==> src/rtl/main_mem_arbiter_pkg.sv <==
// Shared types for the two-master MainMem arbiter.
// Build option: MAIN_MEM_ARB_ROUND_ROBIN_EN selects round-robin on contention.
package main_mem_arbiter_pkg;

  typedef enum logic {
    MEM_READ  = 1'b0,
    MEM_WRITE = 1'b1
  } mem_type_e;

  typedef enum logic [1:0] {
    MEM_SIZE_8  = 2'd0,
    MEM_SIZE_16 = 2'd1,
    MEM_SIZE_32 = 2'd2
  } mem_size_e;

  typedef enum logic [1:0] {
    IDLE  = 2'd0,
    ISSUE = 2'd1,
    WAIT  = 2'd2
  } StArb;

  typedef struct packed {
    logic        req;
    logic [31:0] addr;
    logic [31:0] wdata;
    logic        typ;
    logic [1:0]  size;
  } PortIn_MainMemArbiter;

  typedef struct packed {
    logic [31:0] rdata;
    logic        stall;
  } PortOut_MainMemArbiter;

  localparam logic [31:0] ARB_TIMEOUT_DATA = 32'hDEAD_BEEF;

`ifdef MAIN_MEM_ARB_ROUND_ROBIN_EN
  localparam bit ARB_RR_EN = 1'b1;
`else
  localparam bit ARB_RR_EN = 1'b0;
`endif

endpackage

==> src/rtl/main_mem_arb_picker.sv <==
// Combinational owner selection for the MainMem arbiter.
// Contention policy follows ARB_RR_EN (MAIN_MEM_ARB_ROUND_ROBIN_EN).
module main_mem_arb_picker
  import main_mem_arbiter_pkg::*;
(
  input  logic [1:0] req_i,
  input  logic       last_grant_i,
  output logic       owner_o,
  output logic       any_o
);

  logic rr_both;

  assign rr_both = ARB_RR_EN & (&req_i);
  assign any_o   = |req_i;

  always_comb begin
    owner_o = 1'b0;
    unique case (1'b1)
      rr_both:
        owner_o = ~last_grant_i;
      (req_i[0] & ~rr_both):
        owner_o = 1'b0;
      default:
        owner_o = 1'b1;
    endcase
  end

endmodule

==> src/rtl/main_mem_arbiter.sv <==
// Shares one MainMem port between the CPU (port 0) and a second master.
// Latches the granted request, issues it, and aborts hung accesses.
module main_mem_arbiter
  import main_mem_arbiter_pkg::*;
#(
  parameter int unsigned DATA_WIDTH     = 32,
  parameter int unsigned ADDR_WIDTH     = 32,
  parameter int unsigned TIMEOUT_CYCLES = 255
) (
  input  logic                       clk,
  input  logic                       rst,
  input  logic [1:0]                 rq_req,
  input  logic [1:0][ADDR_WIDTH-1:0] rq_addr,
  input  logic [1:0][DATA_WIDTH-1:0] rq_wdata,
  input  logic [1:0]                 rq_type,
  input  logic [1:0][1:0]            rq_size,
  output logic [1:0][DATA_WIDTH-1:0] rq_rdata,
  output logic [1:0]                 rq_wait,
  output logic                       mem_req,
  output logic [ADDR_WIDTH-1:0]      mem_addr,
  output logic [DATA_WIDTH-1:0]      mem_wdata,
  output logic                       mem_type,
  output logic [1:0]                 mem_size,
  input  logic [DATA_WIDTH-1:0]      mem_rdata,
  input  logic                       mem_wait,
  output logic                       err_timeout
);

  localparam logic [7:0] CNT_LAST =
    8'(TIMEOUT_CYCLES - 1);

  StArb                       state_q;
  logic                       owner_q;
  logic                       last_grant_q;
  logic                       mem_req_q;
  logic [ADDR_WIDTH-1:0]      addr_q;
  logic [DATA_WIDTH-1:0]      wdata_q;
  logic                       type_q;
  logic [1:0]                 size_q;
  logic [7:0]                 cnt_q;
  logic [7:0]                 cnt_d;
  logic                       err_q;
  logic [1:0][DATA_WIDTH-1:0] rdata_q;
  logic [1:0][DATA_WIDTH-1:0] rdata_d;

  logic                  pick;
  logic                  any_req;
  logic                  in_wait;
  logic                  ok;
  logic                  abort;
  logic                  fin;
  logic [1:0]            done;
  logic [DATA_WIDTH-1:0] ret_data;

  main_mem_arb_picker u_picker (
    .req_i        (rq_req),
    .last_grant_i (last_grant_q),
    .owner_o      (pick),
    .any_o        (any_req)
  );

  assign in_wait = (state_q == WAIT);
  assign ok      = in_wait & ~mem_wait;
  assign abort   = in_wait & mem_wait
                 & (cnt_q == CNT_LAST);
  assign fin     = ok | abort;
  assign done    = {owner_q, ~owner_q}
                 & {2{fin}};
  assign cnt_d   = cnt_q + 8'd1;

  assign ret_data = ok ? mem_rdata
                  : DATA_WIDTH'(ARB_TIMEOUT_DATA);

  // Completion data is visible in the done cycle and held afterwards.
  always_comb begin
    for (int n = 0; n < 2; n++) begin
      rdata_d[n] = done[n] ? ret_data
                 : rdata_q[n];
    end
  end

  assign rq_wait     = rq_req & ~done;
  assign rq_rdata    = rdata_d;
  assign mem_req     = mem_req_q;
  assign mem_addr    = addr_q;
  assign mem_wdata   = wdata_q;
  assign mem_type    = type_q;
  assign mem_size    = size_q;
  assign err_timeout = err_q;

  always_ff @(posedge clk) begin
    if (rst) begin
      state_q      <= IDLE;
      owner_q      <= 1'b0;
      last_grant_q <= 1'b1;
      mem_req_q    <= 1'b0;
      addr_q       <= '0;
      wdata_q      <= '0;
      type_q       <= 1'b0;
      size_q       <= 2'd0;
      cnt_q        <= 8'd0;
      err_q        <= 1'b0;
      rdata_q      <= '0;
    end else begin
      rdata_q <= rdata_d;
      unique case (state_q)
        IDLE: begin
          if (any_req) begin
            owner_q   <= pick;
            addr_q    <= rq_addr[pick];
            wdata_q   <= rq_wdata[pick];
            type_q    <= rq_type[pick];
            size_q    <= rq_size[pick];
            cnt_q     <= 8'd0;
            mem_req_q <= 1'b1;
            state_q   <= ISSUE;
          end
        end
        ISSUE: begin
          mem_req_q <= 1'b0;
          state_q   <= WAIT;
        end
        WAIT: begin
          mem_req_q <= 1'b0;
          if (!mem_wait) begin
            last_grant_q <= owner_q;
            state_q      <= IDLE;
          end else if (cnt_q == CNT_LAST) begin
            err_q   <= 1'b1;
            state_q <= IDLE;
          end else begin
            cnt_q <= cnt_d;
          end
        end
        default: begin
          mem_req_q <= 1'b0;
          state_q   <= IDLE;
        end
      endcase
    end
  end

endmodule

==> config.mk <==
export PLATFORM = asap7
export DESIGN_NAME = main_mem_arbiter
export DESIGN_NICKNAME = d
export VERILOG_FILES = /design/src/rtl/main_mem_arbiter_pkg.sv /design/src/rtl/main_mem_arb_picker.sv /design/src/rtl/main_mem_arbiter.sv
export SDC_FILE = /design/constraint.sdc
export NUM_CORES = 1
export LEC_CHECK = 0
export ABC_AREA = 0
export BUFFER_PORTS_ARGS = -buffer_cell BUFx2_ASAP7_75t_R
export CORE_ASPECT_RATIO = 0.6
export CORE_MARGIN = 2
export CORE_UTILIZATION = 40
export CORNER = TC
export CTS_BUF_LIST = BUFx8_ASAP7_75t_R
export DETAILED_ROUTE_END_ITERATION = 10
export PLACE_DENSITY = 0.74
export SLEW_MARGIN = 20
export SYNTH_ARGS = -nofsm -noshare
export SYNTH_HDL_FRONTEND = slang
export SYNTH_SLANG_ARGS = --single-unit
==> constraint.sdc <==
# times in ps, capacitances in fF
create_clock -name clk -period 370 [get_ports clk]
set_input_delay 37 -clock clk [delete_from_list [all_inputs] [get_ports clk]]
set_output_delay 37 -clock clk [all_outputs]
set_load 2 [all_outputs]
==> results of run 1 <==
power by group through the flow:
stage | registers (W) | logic (W) | clock network, W
finish | 0.000522 | 0.000328 | 0.000385
global route | 0.000523 | 0.000344 | 0.000406
CTS | 0.000523 | 0.000313 | 0.000390
detailed placement | 0.000538 | 0.000309 | 0
global placement | 0.000538 | 0.000308 | 0
floorplan | 0.000537 | 0.000216 | 0
registers in the layout (all words and copies together), names as in the netlist:
name and count:
mem_req 1, mem_type 1, rdata_q 64, mem_addr 32, err_timeout 1, mem_wdata 32, state_q 2, owner_q 1
cnt_q 8, mem_size 2
cell type report:
cell class,count,area (µm²)
clock buffers,20,3.50
clock inverters,12,1.02
fillers,1332,121
inverters,154,6.78
multi-input cells,540,54.0
flip-flops and latches,144,42.0
well taps,92,2.68
repair buffers,347,31.4
routing by layer:
metal,GRT usage,vias up,share of wire
M7,0,-,0
M6,0,2,0
M5,0.0407,2,0.075
M4,0.0617,226,0.16
M3,0.151,736,0.41
M2,0.180,4693,0.35
M1,-,3625,-
cells by family (layout without fill, tap and decap cells):
family | after synthesis | after routing
xor gates and xnor gates | 1 | 1
AOI/OAI and AO/OA | 297 | 297
and+or+nand+nor | 242 | 242
DFF | 144 | 144
buffers and inverters | 227 | 533
critical path, cell delays in order, from the launching register on:
cell	delay [ps]
DFFHQNx1	55
OR3x1	31
OR5x1	61
AOI211x1	27
BUFx6f	28
BUFx12f	20
OA21x2	25
BUFx6f	17
path summary, 6_finish.rpt:
path	start	to	slack [ps]	cells after the start
worst min-delay path	mem_rdata[17]	rdata_q[17]	16	4
worst max-delay path	cnt_q[3]	rq_rdata[47]	0.7	7
worst max register to register	cnt_q[3]	rdata_q[37]	56	7
worst min register to register	rdata_q[4]	rdata_q[4]	74	2
through the flow:
stage / instances / setup TNS [ps]
after floorplan: 911 / 0
after global placement: 1258 / 0
after detailed placement: 1258 / 0
after CTS: 1303 / 0
after global routing: 1309 / -529
final: 1309 / 0
Yosys cell counts:
master    number  area share
AND2x2        75       0.061
AOI22x1        1      0.0013
OA21x2        69       0.065
BUFx3          3      0.0024
NOR2x1         9      0.0073
AO21x1        69       0.056
OR4x1          3      0.0028
AO31x2         1      0.0022
INVx1        154       0.062
AO221x1        3      0.0040
AND5x1         4      0.0043
AND4x1         1     0.00094
OAI21x1        1      0.0011
DFFHQNx1     144        0.39
AND3x1         5      0.0040
OR3x1         31       0.025
BUFx6f         2      0.0027
NAND2x1        1     0.00081
AOI211x1       2      0.0032
OAI22x1        8       0.011
NOR3x1         2      0.0030
AO22x1         8      0.0097
AOI21x1        1      0.0011
XNOR2x2        1      0.0015
AO32x1         1      0.0011
OA211x2      133        0.14
BUFx2         68       0.046
OR2x2        109       0.088
OR5x1          2      0.0022
what timing repair did:
item | 4_1_cts | 5_1_grt
pin swaps | 5 | 6
gates cloned | 4 | 3
resized for setup | 11 | 134
endpoints found under the setup margin | 62 | 65
setup buffers | 9 | 5
==> run_results.csv, run 1 <==
group,metric,value,unit
power,sw_frac_of_total,0.278,
flow_run,maxCapViolations,0,
die,start_util,0.412,
min_path,min_path_type,"in -> reg",
cts,clk_latency,65,ps
yosys,synth_adder_area_share,0,
timing,min_period,369,ps
detailed_routing,wl_m3,1320,µm
yosys,synthSimpleGateAreaFrac,0.199,
cts,path_clk_slew,17,ps
power,p_leak,155,nW
timing,fmax,2710,MHz
placement,dp_slack,40.8,ps
yosys,yosysSeqAreaShare,0.388,
yosys,netlist_instances,911,
critical_path,arrival,332,ps
power,power.total,0.00124,W
timing,maxSlewViolCount,0,
cts,cts_tree,"built",
yosys,synth_xor_area_frac,0.00148,
run_status,outcome,"finished, final reports clean",
placement,place_hpwl,2350,µm
critical_path,worstPathMaxFanout,6,
yosys,ys_warn_count,1,
timing,fin_hold_ws,15.7,ps
cts,cts_root_buffer,"BUFx8",
detailed_routing,m2_length,1140,µm
yosys,syn_nets,1082,
die,die_w,25.2,µm
power,p_sw,0.000344,W
timing,worst_slew_pin_slew,156,ps
cts,hold_buffers,0,
grt,overflow,0,
final_layout,fin_area,141,µm²
yosys,synth-compound-area-share,0.299,
cts,clock_path_buffers,2,
final_layout,final_util,0.538,
grt,grt_max_degree,69,
timing,final_hold_viol_count,0,
timing,setup_ws,0.706,ps
final_layout,layout-drive-gt1-share,0.633,
die,io_pins,306,
detailed_routing,routedWlPerCell,2.45,µm
power,internal-power,0.000891,W
timing,rsz0062_at_grt,"yes",
power,clkPwrFrac,0.312,
final_layout,final_cell_mix,"BUFx2 (246), INVx1 (152), DFFHQNx1 (144)",
power,power_density,8730,nW/µm²
die,std_cell_rows,46,
detailed_routing,drtIter0Drc,208,
yosys,ys_ff_latch,144,
yosys,synth.distinct_cells,29,
detailed_routing,drc,0,
critical_path,critical_path_required,333,ps
grt,grt_pass1_wl,4690,µm
cts,htreeDepth,4,
placement,place_congestion,0.575,
detailed_routing,wl_m4,507,µm
die,dieArea,423,µm²
yosys,synth_comb_area_leader,"compound AO/OA/AOI/OAI gates",
yosys,netlist_area,108,µm²
power,seq_power_share,0.423,
detailed_routing,ant_nets,0,
timing,finalCritPeriodShare,0.998,
detailed_routing,vias,9284,
final_layout,nets,1375,
final_layout,n_antenna_cell,0,
timing,finClkSkew,4.38,ps
power,pwr-share-comb,0.266,
detailed_routing,dr.pass1.iters,4,
cts,clock-sinks,144,
die,die_y,16.7,µm
final_layout,area_growth,30.6,%
critical_path,crit_type,"reg -> out",
grt,grt_util_all_layers,0.0876,
final_layout,layout_commonest_cell,"BUFx2",
cts,cts_buffers,17,
timing,slew_headroom,0.513,
placement,post_dp_cell_area,130,µm²
yosys,avgSynthCellArea,0.119,µm²
detailed_routing,via_per_inst,7.09,
critical_path,critPathLaunchType,"register",
grt,first_global_vias,8350,
placement,place.port_buffers,305,
critical_path,endpoint_kind,"output port",
power,irDropWorstVdd,0.00403,V
die,coreArea,263,µm²
timing,finalSetupViolations,0,
detailed_routing,drt-total-wl,3210,µm
(Power assumes the default switching activity.)
==> run 2, diff against run 1 <==
--- a/config.mk
+++ b/config.mk
@@ -7,8 +7,7 @@
 export LEC_CHECK = 0
 export ABC_AREA = 0
 export BUFFER_PORTS_ARGS = -buffer_cell BUFx2_ASAP7_75t_R
-export CORE_ASPECT_RATIO = 0.6
-export CORE_MARGIN = 2
+export CORE_MARGIN = 0.75
 export CORE_UTILIZATION = 40
 export CORNER = TC
 export CTS_BUF_LIST = BUFx8_ASAP7_75t_R
==> run 2 against run 1 <==
  * Worst hold slack gained 2.6 ps
  * First-iteration DRC count increased by 8.7%
  * Critical path depth down 1
  * Cell count rose by 1.1%
  * Final area is 2.4% lower
  * Fmax grew 0.58%
  * Wire length is 17% lower
  * Sequential share of layout area increased by 0.73 points
  * Power down 2.8%
  * Utilization down 1.9 points
  * Setup slack improved by 2.1 ps
  * Die area down 24%
==> run_results.csv, run 2 (synthesized netlist as in run 1, its figures left out) <==
group,metric,value,unit
grt,grt_max_degree,77,
final_layout,final_util,0.519,
grt,first_global_vias,8491,
grt,grt_pass1_wl,4020,µm
cts,clock-sinks,144,
final_layout,nFillCells,1408,
die,die_w,18.0,µm
critical_path,cp_slowest_cell,"OR5x1",
timing,min_period,367,ps
timing,maxSlewViolCount,0,
cts,hold_buffers,0,
detailed_routing,ant_nets,0,
power,pwr-share-comb,0.259,
detailed_routing,drt-total-wl,2660,µm
die,io_pins,306,
cts,cts_root_buffer,"BUFx8",
run_status,outcome,"finished, final reports clean",
timing,worst_slew_pin_slew,150,ps
detailed_routing,via_per_inst,6.78,
die,die_y,18.0,µm
power,sw_frac_of_total,0.281,
critical_path,path_buf_inv,2,
detailed_routing,drtIter0Drc,226,
critical_path,crit_chain,"OR2x2 > OR5x1 > AOI211x1 > BUFx10 > OA21x2 > BUFx3",
final_layout,layout_commonest_cell,"BUFx2",
die,coreArea,266,µm²
cts,clock_path_buffers,2,
detailed_routing,dr.pass1.iters,4,
timing,finClkSkew,4.02,ps
final_layout,layout-drive-gt1-share,0.628,
grt,overflow,0,
cts,clk_latency,63,ps
critical_path,crit_type,"reg -> out",
detailed_routing,routedWlPerCell,2.01,µm
power,irDropWorstVdd,0.00342,V
power,power.total,0.00120,W
die,dieArea,322,µm²
timing,rsz0062_at_grt,"yes",
power,internal-power,0.000864,W
power,seq_power_share,0.434,
placement,placedCellCount,1280,
die,std_cell_rows,60,
power,p_leak,142,nW
placement,place_hpwl,1850,µm
final_layout,top_register,"rdata_q",
grt,grt_util_all_layers,0.0947,
critical_path,arrival,330,ps
timing,finalCritPeriodShare,0.992,
critical_path,worstPathMaxFanout,25,
final_layout,final_cell_mix,"BUFx2 (261), INVx1 (153), DFFHQNx1 (144)",
final_layout,area_growth,27.5,%
cts,htreeDepth,4,
critical_path,cpLargestDelayFamily,"simple AND/OR/NAND/NOR gates",
final_layout,n_antenna_cell,0,
timing,finalSetupViolations,0,
final_layout,final_cell_count_no_fill,1324,
power,clkPwrFrac,0.306,
detailed_routing,drc,0,
cts,path_clk_slew,17,ps
power,power_density,8700,nW/µm²
detailed_routing,vias,8978,
critical_path,endpoint_kind,"output port",
placement,place_congestion,0.562,
die,start_util,0.407,
timing,slew_headroom,0.530,
timing,fin_hold_ws,18.3,ps
placement,place.port_buffers,305,
critical_path,crit_path_max_incr_delay,60,ps
critical_path,critPathLaunchType,"register",
cts,cts_tree,"built",
final_layout,nets,1363,
cts,cts_buffers,17,
timing,fmax,2720,MHz
flow_run,maxCapViolations,0,
critical_path,critical_path_required,333,ps
power,p_sw,0.000337,W
final_layout,largest_reg_flops,64,
timing,final_hold_viol_count,0,
min_path,min_path_type,"in -> reg",
## run 2: cell types whose count changed in the layout (fill, tap and decap cells not counted), moves of 3 or more
cell	change
BUFx3	+21
BUFx6f	-47
BUFx12f	-3
BUFx2	+15
## run 2: worst reg2reg max path, stage by stage, from the launching register on
cell and delay (ps):
DFFHQNx1 55, OR2x2 33, OR5x1 60, AOI211x1 22, BUFx6f 28, BUFx3 20, BUFx4 40, OA211x2 38
## run 2: per-layer routing
metal	routed length [µm]	GRT usage
M5	109	0.0276
M3	1200	0.179
M6	0	0
M4	348	0.0502
M2	1010	0.210
M7	0	0
## run 2: what timing repair did
action,4_1_cts,5_1_grt
pin swaps,0,3
setup buffers,4,5
setup endpoints to repair,66,64
resized for setup,15,55
cloned,0,4
## run 2: layout make-up
cell class	instances	area [µm²]	share of cell area
Multi-Input combinational cell	540	54.0	0.391
Tap cell	120	3.50	0.0253
Sequential cell	144	42.0	0.304
Clock inverter	13	1.49	0.0108
Clock buffer	18	3.15	0.0228
Inverter	154	6.77	0.0490
Timing Repair Buffer	335	27.1	0.197
## run 2: worst paths after layout
path / cells past startpoint / start / end / slack, ps
max reg2reg: 7 / cnt_q[5] / rdata_q[39] / 59
min reg2reg: 2 / rdata_q[29] / rdata_q[29] / 75
max: 6 / cnt_q[5] / rq_rdata[1] / 3
min: 4 / mem_rdata[22] / rdata_q[22] / 18
## run 2: per-stage QoR
stage,TNS (ps),worst slack [ps],instance area (µm²)
2_1_floorplan,0,63.4,108
3_3_place_gp,0,48.6,130
3_5_place_dp,0,46.0,130
4_1_cts,-24.8,-2.39,136
5_1_grt,-174,-6.68,138
6_report,0,2.85,138
## run 2: power by group through the flow
| stage | Sequential, W | Combinational [W] | Clock, W |
|---|---|---|---|
| global route | 0.000522 | 0.000327 | 0.000388 |
| detailed placement | 0.000538 | 0.000304 | 0 |
| finish | 0.000522 | 0.000312 | 0.000368 |
| floorplan | 0.000537 | 0.000216 | 0 |
| global placement | 0.000538 | 0.000303 | 0 |
| CTS | 0.000522 | 0.000306 | 0.000373 |
==> run 3, diff against run 2 <==
--- a/config.mk
+++ b/config.mk
@@ -12,8 +12,7 @@
 export CORNER = TC
 export CTS_BUF_LIST = BUFx8_ASAP7_75t_R
 export DETAILED_ROUTE_END_ITERATION = 10
-export PLACE_DENSITY = 0.74
-export SLEW_MARGIN = 20
+export PLACE_DENSITY = 0.67
 export SYNTH_ARGS = -nofsm -noshare
 export SYNTH_HDL_FRONTEND = slang
 export SYNTH_SLANG_ARGS = --single-unit
==> run 3 against run 2 <==
  * Worst hold slack lost 0.35 ps
  * Global-route usage is 0.18 points higher
  * Critical path depth unchanged
  * Combinational power barely moved
  * Critical endpoint is now rq_rdata[49]
  * Highest routed layer unchanged
==> run_results.csv, run 3 (synthesized netlist as in run 1, its figures left out) <==
group,metric,value,unit
critical_path,critical_path_required,333,ps
final_layout,area_growth,28.0,%
cts,path_clk_slew,18,ps
placement,dp_slack,47.4,ps
final_layout,layout-drive-gt1-share,0.630,
timing,slew_headroom,0.530,
power,clkPwrFrac,0.305,
detailed_routing,drtIter0Drc,208,
power,seq_power_share,0.434,
cts,htreeDepth,4,
final_layout,layout_commonest_cell,"BUFx2",
detailed_routing,via_per_inst,6.71,
power,power.total,0.00120,W
detailed_routing,m2_length,1040,µm
detailed_routing,routedWlPerCell,2.02,µm
timing,rsz0062_at_grt,"yes",
final_layout,largest_reg_flops,64,
power,pwr-share-comb,0.261,
detailed_routing,wl_m3,1190,µm
die,std_cell_rows,60,
final_layout,top_register,"rdata_q",
timing,fmax,2750,MHz
cts,clk_latency,63,ps
grt,overflow,0,
detailed_routing,dr.pass1.iters,4,
min_path,hold-path-cell-count,3,
grt,grt_pass1_wl,4080,µm
detailed_routing,drt-total-wl,2680,µm
detailed_routing,vias,8900,
die,start_util,0.407,
flow_run,maxCapViolations,0,
timing,finalCritPeriodShare,0.984,
critical_path,endpoint_kind,"output port",
die,die_w,18.0,µm
cts,cts_tree,"built",
critical_path,rr_worst_depth,7,
die,dieArea,322,µm²
min_path,min_path_type,"in -> reg",
die,die_y,18.0,µm
detailed_routing,drc,0,
placement,place.port_buffers,305,
final_layout,n_antenna_cell,0,
die,io_pins,306,
critical_path,arrival,327,ps
critical_path,worstPathMaxFanout,21,
final_layout,final_cell_mix,"BUFx2 (261), INVx1 (153), DFFHQNx1 (143)",
power,internal-power,0.000866,W
cts,cts_root_buffer,"BUFx8",
critical_path,critPathLaunchType,"register",
timing,setup_ws,5.89,ps
final_layout,nets,1366,
placement,place_congestion,0.559,
timing,final_hold_viol_count,0,
grt,grt_max_degree,90,
power,sw_frac_of_total,0.279,
die,coreArea,266,µm²
grt,first_global_vias,8483,
power,p_sw,0.000335,W
detailed_routing,ant_nets,0,
timing,min_period,364,ps
timing,finClkSkew,4.86,ps
detailed_routing,wl_m4,332,µm
timing,worst_slew_pin_slew,150,ps
timing,fin_hold_ws,17.9,ps
timing,maxSlewViolCount,0,
power,irDropWorstVdd,0.00336,V
run_status,outcome,"finished, final reports clean",
cts,clock-sinks,144,
placement,placedCellCount,1281,
grt,grt_util_all_layers,0.0965,
final_layout,final_cell_count_no_fill,1327,
critical_path,crit_type,"reg -> out",
cts,cts_buffers,17,
placement,place_hpwl,1900,µm
power,power_density,8670,nW/µm²
power,p_leak,145,nW
cts,clock_path_buffers,2,
timing,finalSetupViolations,0,
[run 3: cell types whose count changed in the layout (fill, tap and decap cells not counted)]
cell	change
DFFHQNx2	+1
BUFx4f	-1
CKINVDCx5p33	-2
DFFHQNx1	-1
INVx6	+1
INVx5	+2
BUFx6f	+7
BUFx12f	+2
BUFx10	-1
INVx4	+1
BUFx3	-4
INVx3	-2
[run 3: routing by layer]
layer / GRT usage / share of wire
M7: 0 / 0
M6: 0 / 0
M4: 0.0509 / 0.12
M5: 0.0280 / 0.042
M3: 0.180 / 0.45
M2: 0.217 / 0.39
[run 3: power by group through the flow]
stage | clock (W) | combinational [W] | sequential (W)
CTS | 0.000373 | 0.000307 | 0.000522
floorplan | 0 | 0.000216 | 0.000537
global route | 0.000387 | 0.000329 | 0.000522
global placement | 0 | 0.000305 | 0.000538
finish | 0.000366 | 0.000313 | 0.000522
detailed placement | 0 | 0.000305 | 0.000538
[run 3: path summary, 6_finish.rpt]
| kind | from | to | slack, ps |
|---|---|---|---|
| worst max register to register | cnt_q[1] | rdata_q[58] | 58 |
| worst min register to register | rdata_q[29] | rdata_q[29] | 75 |
| worst min-delay path | rst | cnt_q[0] | 18 |
| worst max-delay path | cnt_q[1] | rq_rdata[49] | 6 |
[run 3: per-stage QoR]
step	instance area, µm²	TNS [ps]	utilization
floorplan	108	0	-
finish	139	0	0.521
global placement	131	0	0.491
global route	139	-72.6	0.521
CTS	136	0	0.512
detailed placement	131	0	0.491
[run 3: critical path: stages, from the launching register on]
cell and delay (ps):
DFFHQNx1 54, OR3x1 32, OR5x1 60, BUFx6f 31, OA211x2 36, OR2x2 25, BUFx2 21
[run 3: final cells by class]
type,count,area (µm²)
fill,1461,127
multi-input combinational,540,54.0
sequential,144,42.0
timing repair buffer,338,28.0
inverter,154,6.77
tap,120,3.50
clock buffer,18,3.15
clock inverter,13,1.11
[run 3: what timing repair did]
action | 4_1_cts | 5_1_grt
gates resized for setup | 9 | 72
setup endpoints to repair | 66 | 64
setup buffers | 8 | 2
pin swaps | 2 | 5
endpoints found under the hold margin | 0 | 0
cloned | 3 | 2
hold buffers | 0 | 0
